File: src/rtl/or3_reduce_seq_if.sv
// ----------------------------------------------------------------------------
// or3_reduce_seq_if
// Handshake bundle for the OR3 reduction stage.
//   Input side : in_valid / in_ready / in_data[WIDTH-1:0]
//   Output side: out_valid / out_ready / out_any / out_first[IW-1:0] / busy
// Modports:
//   master - the side that supplies words and consumes results
//   slave  - the reduction stage itself
// ----------------------------------------------------------------------------
interface or3_reduce_seq_if #(
    parameter int WIDTH = 32
);
    localparam int NCHUNK = (WIDTH + 2) / 3;
    localparam int IW     = (NCHUNK > 1) ? $clog2(NCHUNK) : 1;

    logic             in_valid;
    logic             in_ready;
    logic [WIDTH-1:0] in_data;
    logic             out_valid;
    logic             out_ready;
    logic             out_any;
    logic [IW-1:0]    out_first;
    logic             busy;

    modport master (
        output in_valid, in_data, out_ready,
        input  in_ready, out_valid, out_any, out_first, busy
    );

    modport slave (
        input  in_valid, in_data, out_ready,
        output in_ready, out_valid, out_any, out_first, busy
    );
endinterface

File: src/rtl/or3_reduce_seq.sv
// ----------------------------------------------------------------------------
// or3_reduce_seq
// Multi-cycle OR reduction: a captured WIDTH-bit word is shifted through a
// 3-input OR, one 3-bit chunk per clock. Reports whether any bit was set and
// the index of the lowest chunk containing a set bit.
//
// Ports:
//   clk  - rising-edge clock
//   rst  - asynchronous, active-high reset
//   bus  - or3_reduce_seq_if.slave (in_valid/in_ready/in_data,
//          out_valid/out_ready/out_any/out_first, busy)
//
// Optional build macro:
//   OR3_REDUCE_EARLY_EXIT_EN - when defined, the first set chunk ends the
//   scan immediately instead of walking all NCHUNK chunks.
// ----------------------------------------------------------------------------
module or3_reduce_seq #(
    parameter int WIDTH = 32
) (
    input  logic                   clk,
    input  logic                   rst,
    or3_reduce_seq_if.slave        bus
);
    localparam int NCHUNK = (WIDTH + 2) / 3;
    localparam int IW     = (NCHUNK > 1) ? $clog2(NCHUNK) : 1;
    localparam int SHW    = 3 * NCHUNK;
    localparam logic [IW-1:0] LAST_CNT = IW'(NCHUNK - 1);

    typedef enum logic [1:0] {
        IDLE = 2'd0,
        RUN  = 2'd1,
        DONE = 2'd2
    } state_t;

    state_t          r_state;
    state_t          w_state_next;
    logic [SHW-1:0]  r_sh;
    logic [IW-1:0]   r_cnt;
    logic            r_acc;
    logic [IW-1:0]   r_first;

    logic [SHW-1:0]  w_in_pad;
    logic            w_z;
    logic            w_accept;
    logic            w_last;

    // Zero-extend the input word to a whole number of chunks so the pad
    // bits can never contribute to the reduction.
    generate
        for (genvar gi = 0; gi < SHW; gi++) begin : g_pad
            if (gi < WIDTH) begin : g_data
                assign w_in_pad[gi] = bus.in_data[gi];
            end else begin : g_zero
                assign w_in_pad[gi] = 1'b0;
            end
        end
    endgenerate

    assign w_z      = r_sh[0] | r_sh[1] | r_sh[2];
    assign w_accept = (r_state == IDLE) && bus.in_valid;
    assign w_last   = (r_cnt == LAST_CNT);

    // State register
    always_ff @(posedge clk or posedge rst) begin
        if (rst) begin
            r_state <= IDLE;
        end else begin
            r_state <= w_state_next;
        end
    end

    // Next state and handshake outputs
    always_comb begin
        w_state_next  = r_state;
        bus.in_ready  = 1'b0;
        bus.out_valid = 1'b0;
        bus.busy      = 1'b0;
        case (r_state)
            IDLE: begin
                bus.in_ready = 1'b1;
                if (bus.in_valid) begin
                    w_state_next = RUN;
                end
            end
            RUN: begin
                bus.busy = 1'b1;
`ifdef OR3_REDUCE_EARLY_EXIT_EN
                if (w_z || w_last) begin
                    w_state_next = DONE;
                end
`else
                if (w_last) begin
                    w_state_next = DONE;
                end
`endif
            end
            DONE: begin
                bus.busy      = 1'b1;
                bus.out_valid = 1'b1;
                // Return to IDLE only; a new word is taken on the next edge.
                if (bus.out_ready) begin
                    w_state_next = IDLE;
                end
            end
            default: begin
                w_state_next = IDLE;
            end
        endcase
    end

    // Datapath: shift register, chunk counter, accumulator, first-set index
    always_ff @(posedge clk or posedge rst) begin
        if (rst) begin
            r_sh    <= '0;
            r_cnt   <= '0;
            r_acc   <= 1'b0;
            r_first <= '0;
        end else if (w_accept) begin
            r_sh    <= w_in_pad;
            r_cnt   <= '0;
            r_acc   <= 1'b0;
            r_first <= '0;
        end else if (r_state == RUN) begin
            // Only the first set chunk is recorded.
            if (w_z && !r_acc) begin
                r_first <= r_cnt;
            end
            r_acc <= r_acc | w_z;
            r_sh  <= r_sh >> 3;
            r_cnt <= r_cnt + IW'(1);
        end
    end

    // Result is only presented while the FSM is in DONE.
    assign bus.out_any   = (r_state == DONE) && r_acc;
    assign bus.out_first = r_first;

endmodule

File: src/flat_wrapper.sv
// flat-port wrapper written by rule: the top's interface ports become plain ports
module or3_reduce_seq_flat 
#(
    parameter int WIDTH = 32
)
  (clk, rst, bus_in_valid, bus_in_data, bus_out_ready, bus_in_ready, bus_out_valid, bus_out_any, bus_out_first, bus_busy);
  or3_reduce_seq_if #(.WIDTH(WIDTH)) bus_i ();
  input  logic clk;
  input  logic rst;
  input wire logic [$bits(bus_i.in_valid)-1:0] bus_in_valid;
  input wire logic [$bits(bus_i.in_data)-1:0] bus_in_data;
  input wire logic [$bits(bus_i.out_ready)-1:0] bus_out_ready;
  output wire logic [$bits(bus_i.in_ready)-1:0] bus_in_ready;
  output wire logic [$bits(bus_i.out_valid)-1:0] bus_out_valid;
  output wire logic [$bits(bus_i.out_any)-1:0] bus_out_any;
  output wire logic [$bits(bus_i.out_first)-1:0] bus_out_first;
  output wire logic [$bits(bus_i.busy)-1:0] bus_busy;
  assign bus_i.in_valid = bus_in_valid;
  assign bus_i.in_data = bus_in_data;
  assign bus_i.out_ready = bus_out_ready;
  assign bus_in_ready = bus_i.in_ready;
  assign bus_out_valid = bus_i.out_valid;
  assign bus_out_any = bus_i.out_any;
  assign bus_out_first = bus_i.out_first;
  assign bus_busy = bus_i.busy;
  or3_reduce_seq #(.WIDTH(WIDTH)) u_core (.clk(clk), .rst(rst), .bus(bus_i));
endmodule
File: config.mk
export PLATFORM = asap7
export DESIGN_NAME = or3_reduce_seq_flat
export DESIGN_NICKNAME = d
export VERILOG_FILES = /design/src/rtl/or3_reduce_seq_if.sv /design/src/rtl/or3_reduce_seq.sv /design/src/flat_wrapper.sv
export SDC_FILE = /design/constraint.sdc
export NUM_CORES = 1
export LEC_CHECK = 0
export ABC_CLOCK_PERIOD_IN_PS = 235
export BUFFER_PORTS_ARGS = -buffer_cell BUFx2_ASAP7_75t_R
export CORE_MARGIN = 2.5
export CORE_UTILIZATION = 50
export CORNER = BC
export CTS_BUF_LIST = BUFx16f_ASAP7_75t_R
export DETAILED_ROUTE_END_ITERATION = 6
export PLACE_DENSITY = 0.8
export SLEW_MARGIN = 10
export SYNTH_ARGS = -nofsm -noshare
export SYNTH_HDL_FRONTEND = slang
export SYNTH_SLANG_ARGS = --single-unit
File: constraint.sdc
# times in ps, capacitances in fF
create_clock -name clk -period 235 [get_ports clk]
set_input_delay 0 -clock clk [delete_from_list [all_inputs] [get_ports clk]]
set_output_delay 0 -clock clk [all_outputs]
set_load 1 [all_outputs]
==> run_results.csv <==
group,metric,value,unit
setup_path,worstRegToRegCells,3,
pwr,leakage,18.7,nW
layout,fillers,250,
setup_path,ff2ff_setup_slack,50,ps
cts,clock_latency,32,ps
cts,clk_pin_slew,9,ps
layout,diodes,0,
layout,drive_above_1_share,0.495,
timing,worst_pin_slew,121,ps
grt,grt_overflow,0,
cts,cts.sinks,43,
route,dr.pass1.iters,4,
layout,multi_input_area,9.80,um^2
min_path,whs_path_depth,3,
synthesis,avgSynthCellArea,0.172,um^2
route,ant_nets,0,
placement,port_buffers,43,
timing,skew,1.80,ps
timing,final.period_utilization,0.788,
synthesis,syn_inst,172,
die,num_io_pins,44,
setup_path,crit_arrival,211,ps
layout,fin_nets,358,
setup_path,crit-reg2reg-launch,"u_core.r_state[1]$_DFFE_PP0P_",
route,drcViolationCount,0,
route,viasPerCell,6.28,
synthesis,ys_ff_latch,43,
placement,gp_congestion,0.529,
min_path,hold_end,"u_core.r_sh[8]$_DFFE_PP0P_",
timing,slew_violations,0,
layout,area.growth.synth_to_final,40.4,%
placement,hpwl,448,um
die,rows,27,
placement,pre_cts_slack,57.2,ps
timing,max_freq,5400,MHz
grt,grt_use_total,0.0501,
synthesis,yosysSeqAreaShare,0.550,
cts,clock-root-buffer,"BUFx16f",
min_path,min_from,"bus_in_data[8]",
timing,rsz0062_at_grt,"false",
cts,numCtsBuffers,5,
pwr,vdd_drop_max,9.57,mV
die,dieHeight,12.7,um
status,status,"complete, no violations",
cts,h-tree-depth,2,
timing,fin_setup_tns,0,ps
synthesis,yosysUniqueCellTypes,26,
setup_path,worstSetupPathType,"flop to flop",
grt,grt_max_degree,43,
cts,clock_path_buffers,2,
timing,final-hold-violation-count,0,
setup_path,cp_max_fo,17,
min_path,min_path_type,"input pin to flop",
setup_path,required,261,ps
grt,grt_first_pass_wirelength,1060,um
synthesis,syn_area,29.6,um^2
grt,grt_pass1_vias,2184,
timing,layout_min_cycle_time,185,ps
die,core_area,55.5,um^2
route,drt-initial-drc-count,125,
route,vias,2367,
cts,ctsResizeCount,0,
layout,regArea,16.3,um^2
cts,cts_tree,"built",
pwr,p_per_area,30200,nW/um^2
run,max_cap_viol_count,0,
die,initial_core_util,0.534,
setup_path,critPathLaunchType,"flop",
die,dieWidth,12.7,um
setup_path,r2r_end,"u_core.r_sh[23]$_DFFE_PP0P_",
timing,setup_ws,49.9,ps
setup_path,end_kind,"flop",
timing,setup-violations-final,0,
synthesis,ys_warn_count,1,
die,die-area,161,um^2
timing,relSlewSlack,0.623,
route,finalWirelength,675,um
route,wl_per_cell,1.79,um
-- per-stage QoR --
step	total power [mW]	hold slack, ps	util	instance area [um^2]	instances
3_3_place_gp	0.911	7.16	0.629	34.9	302
6_report	1.26	0.803	0.750	41.6	377
4_1_cts	1.25	0.178	0.750	41.6	377
3_5_place_dp	0.919	7.21	0.629	34.9	302
2_1_floorplan	0.892	-5.64	-	31.5	214
5_1_grt	1.29	0.715	0.750	41.6	377
-- critical path: stages, from the launching register on --
cell and delay [ps]:
DFFASRHQNx1 64, OAI21x1 46, BUFx6f 30, AO222x2 33
-- layout by cell type (no fill, tap or decap) --
master | netlist | layout
NOR3x1 | 3 | 3
NOR2x1 | 2 | 2
OR4x1 | 1 | 1
OAI22x1 | 2 | 2
AND4x2 | 1 | 1
AND2x2 | 1 | 1
AND4x1 | 1 | 1
BUFx2 | 0 | 110
TIEHIx1 | 1 | 43
AO222x2 | 29 | 29
AND2x6 | 1 | 1
NAND3x1 | 1 | 1
BUFx16f | 0 | 5
INVx2 | 0 | 2
OAI21x1 | 5 | 5
INVx3 | 1 | 2
AND3x4 | 1 | 1
AO21x1 | 6 | 6
BUFx6f | 7 | 2
OR3x1 | 6 | 6
INVx1 | 43 | 43
AO21x2 | 3 | 3
DFFASRHQNx1 | 43 | 43
OR2x2 | 2 | 2
OA21x2 | 1 | 1
AND3x1 | 4 | 4
NAND2x1 | 3 | 3
-- flip-flops by register name (all words and copies together) (netlist names) --
register / count
u_core.bus.out_first: 4
u_core.r_state: 2
u_core.r_sh: 32
u_core.r_cnt: 4
u_core.r_acc: 1
-- power breakdown --
group / internal [mW] / total [mW] / switching [mW]
clock network: 0.198 / 0.311 / 0.112
logic: 0.247 / 0.481 / 0.234
registers: 0.396 / 0.463 / 0.0673
total: 0.842 / 1.26 / 0.414
-- cell type report --
cell class | count | share of cell area
multi-input cells | 73 | 0.235
inverters | 44 | 0.0470
clock buffers | 5 | 0.0385
repair buffers | 112 | 0.200
tie cells | 43 | 0.0452
well taps | 54 | 0.0378
flip-flops and latches | 43 | 0.392
clock inverters | 3 | 0.00456
-- metal layers --
layer | part of all wire | GRT usage | wire length (um) | up-vias
M6 | 0 | 0 | 0 | 0
M2 | 0.32 | 0.0949 | 218 | 1299
M1 | - | - | - | 872
M7 | 0 | 0 | 0 | -
M3 | 0.51 | 0.106 | 345 | 154
M5 | 0.053 | 0.0186 | 36 | 4
M4 | 0.11 | 0.0238 | 75 | 38
-- cell usage after synthesis --
library cell | instances | share of area
OA21x2 | 1 | 0.0034
DFFASRHQNx1 | 43 | 0.55
INVx3 | 1 | 0.0025
OR4x1 | 1 | 0.0034
AND3x1 | 4 | 0.012
AO222x2 | 29 | 0.17
NAND2x1 | 3 | 0.0089
NOR3x1 | 3 | 0.016
OAI21x1 | 5 | 0.020
OAI22x1 | 2 | 0.0098
OR2x2 | 2 | 0.0059
OR3x1 | 6 | 0.018
AND4x1 | 1 | 0.0034
AND2x2 | 1 | 0.0030
BUFx12f | 1 | 0.0089
NAND3x1 | 1 | 0.0054
BUFx3 | 3 | 0.0089
INVx1 | 43 | 0.063
AO21x1 | 6 | 0.018
AND4x2 | 1 | 0.0039
AO21x2 | 3 | 0.010
AND2x6 | 1 | 0.0059
AND3x4 | 1 | 0.0069
NOR2x1 | 2 | 0.0059
BUFx6f | 7 | 0.034
TIEHIx1 | 1 | 0.0015
-- worst max-delay path by stage --
stage | startpoint | endpoint
2_1_floorplan | u_core.r_state[0]$_DFFE_PP0P_ | u_core.bus.out_first[0]$_DFFE_PP0P_
6_report | u_core.r_state[1]$_DFFE_PP0P_ | u_core.r_sh[23]$_DFFE_PP0P_
3_5_place_dp | u_core.r_state[1]$_DFFE_PP0P_ | u_core.r_sh[23]$_DFFE_PP0P_
4_1_cts | u_core.r_state[1]$_DFFE_PP0P_ | u_core.r_sh[23]$_DFFE_PP0P_
5_1_grt | u_core.r_state[1]$_DFFE_PP0P_ | u_core.r_sh[23]$_DFFE_PP0P_
3_3_place_gp | u_core.r_state[0]$_DFFE_PP0P_ | u_core.r_sh[27]$_DFFE_PP0P_
-- repair_timing --
| item | in CTS | in global routing |
|---|---|---|
| hold endpoints to repair | 51 | 0 |
| hold buffers | 67 | 0 |
| setup buffers | 0 | 0 |
-- cells by family (layout without fill, tap and decap cells) --
family          Yosys count  after routing  synth area share
flops                    43             43             0.550
buf+inv                  55            164             0.118
compound gates           46             46             0.232
other cells               1             43           0.00148
simple gates             27             27            0.0984
Note: power is estimated with default switching activity, not from simulation.
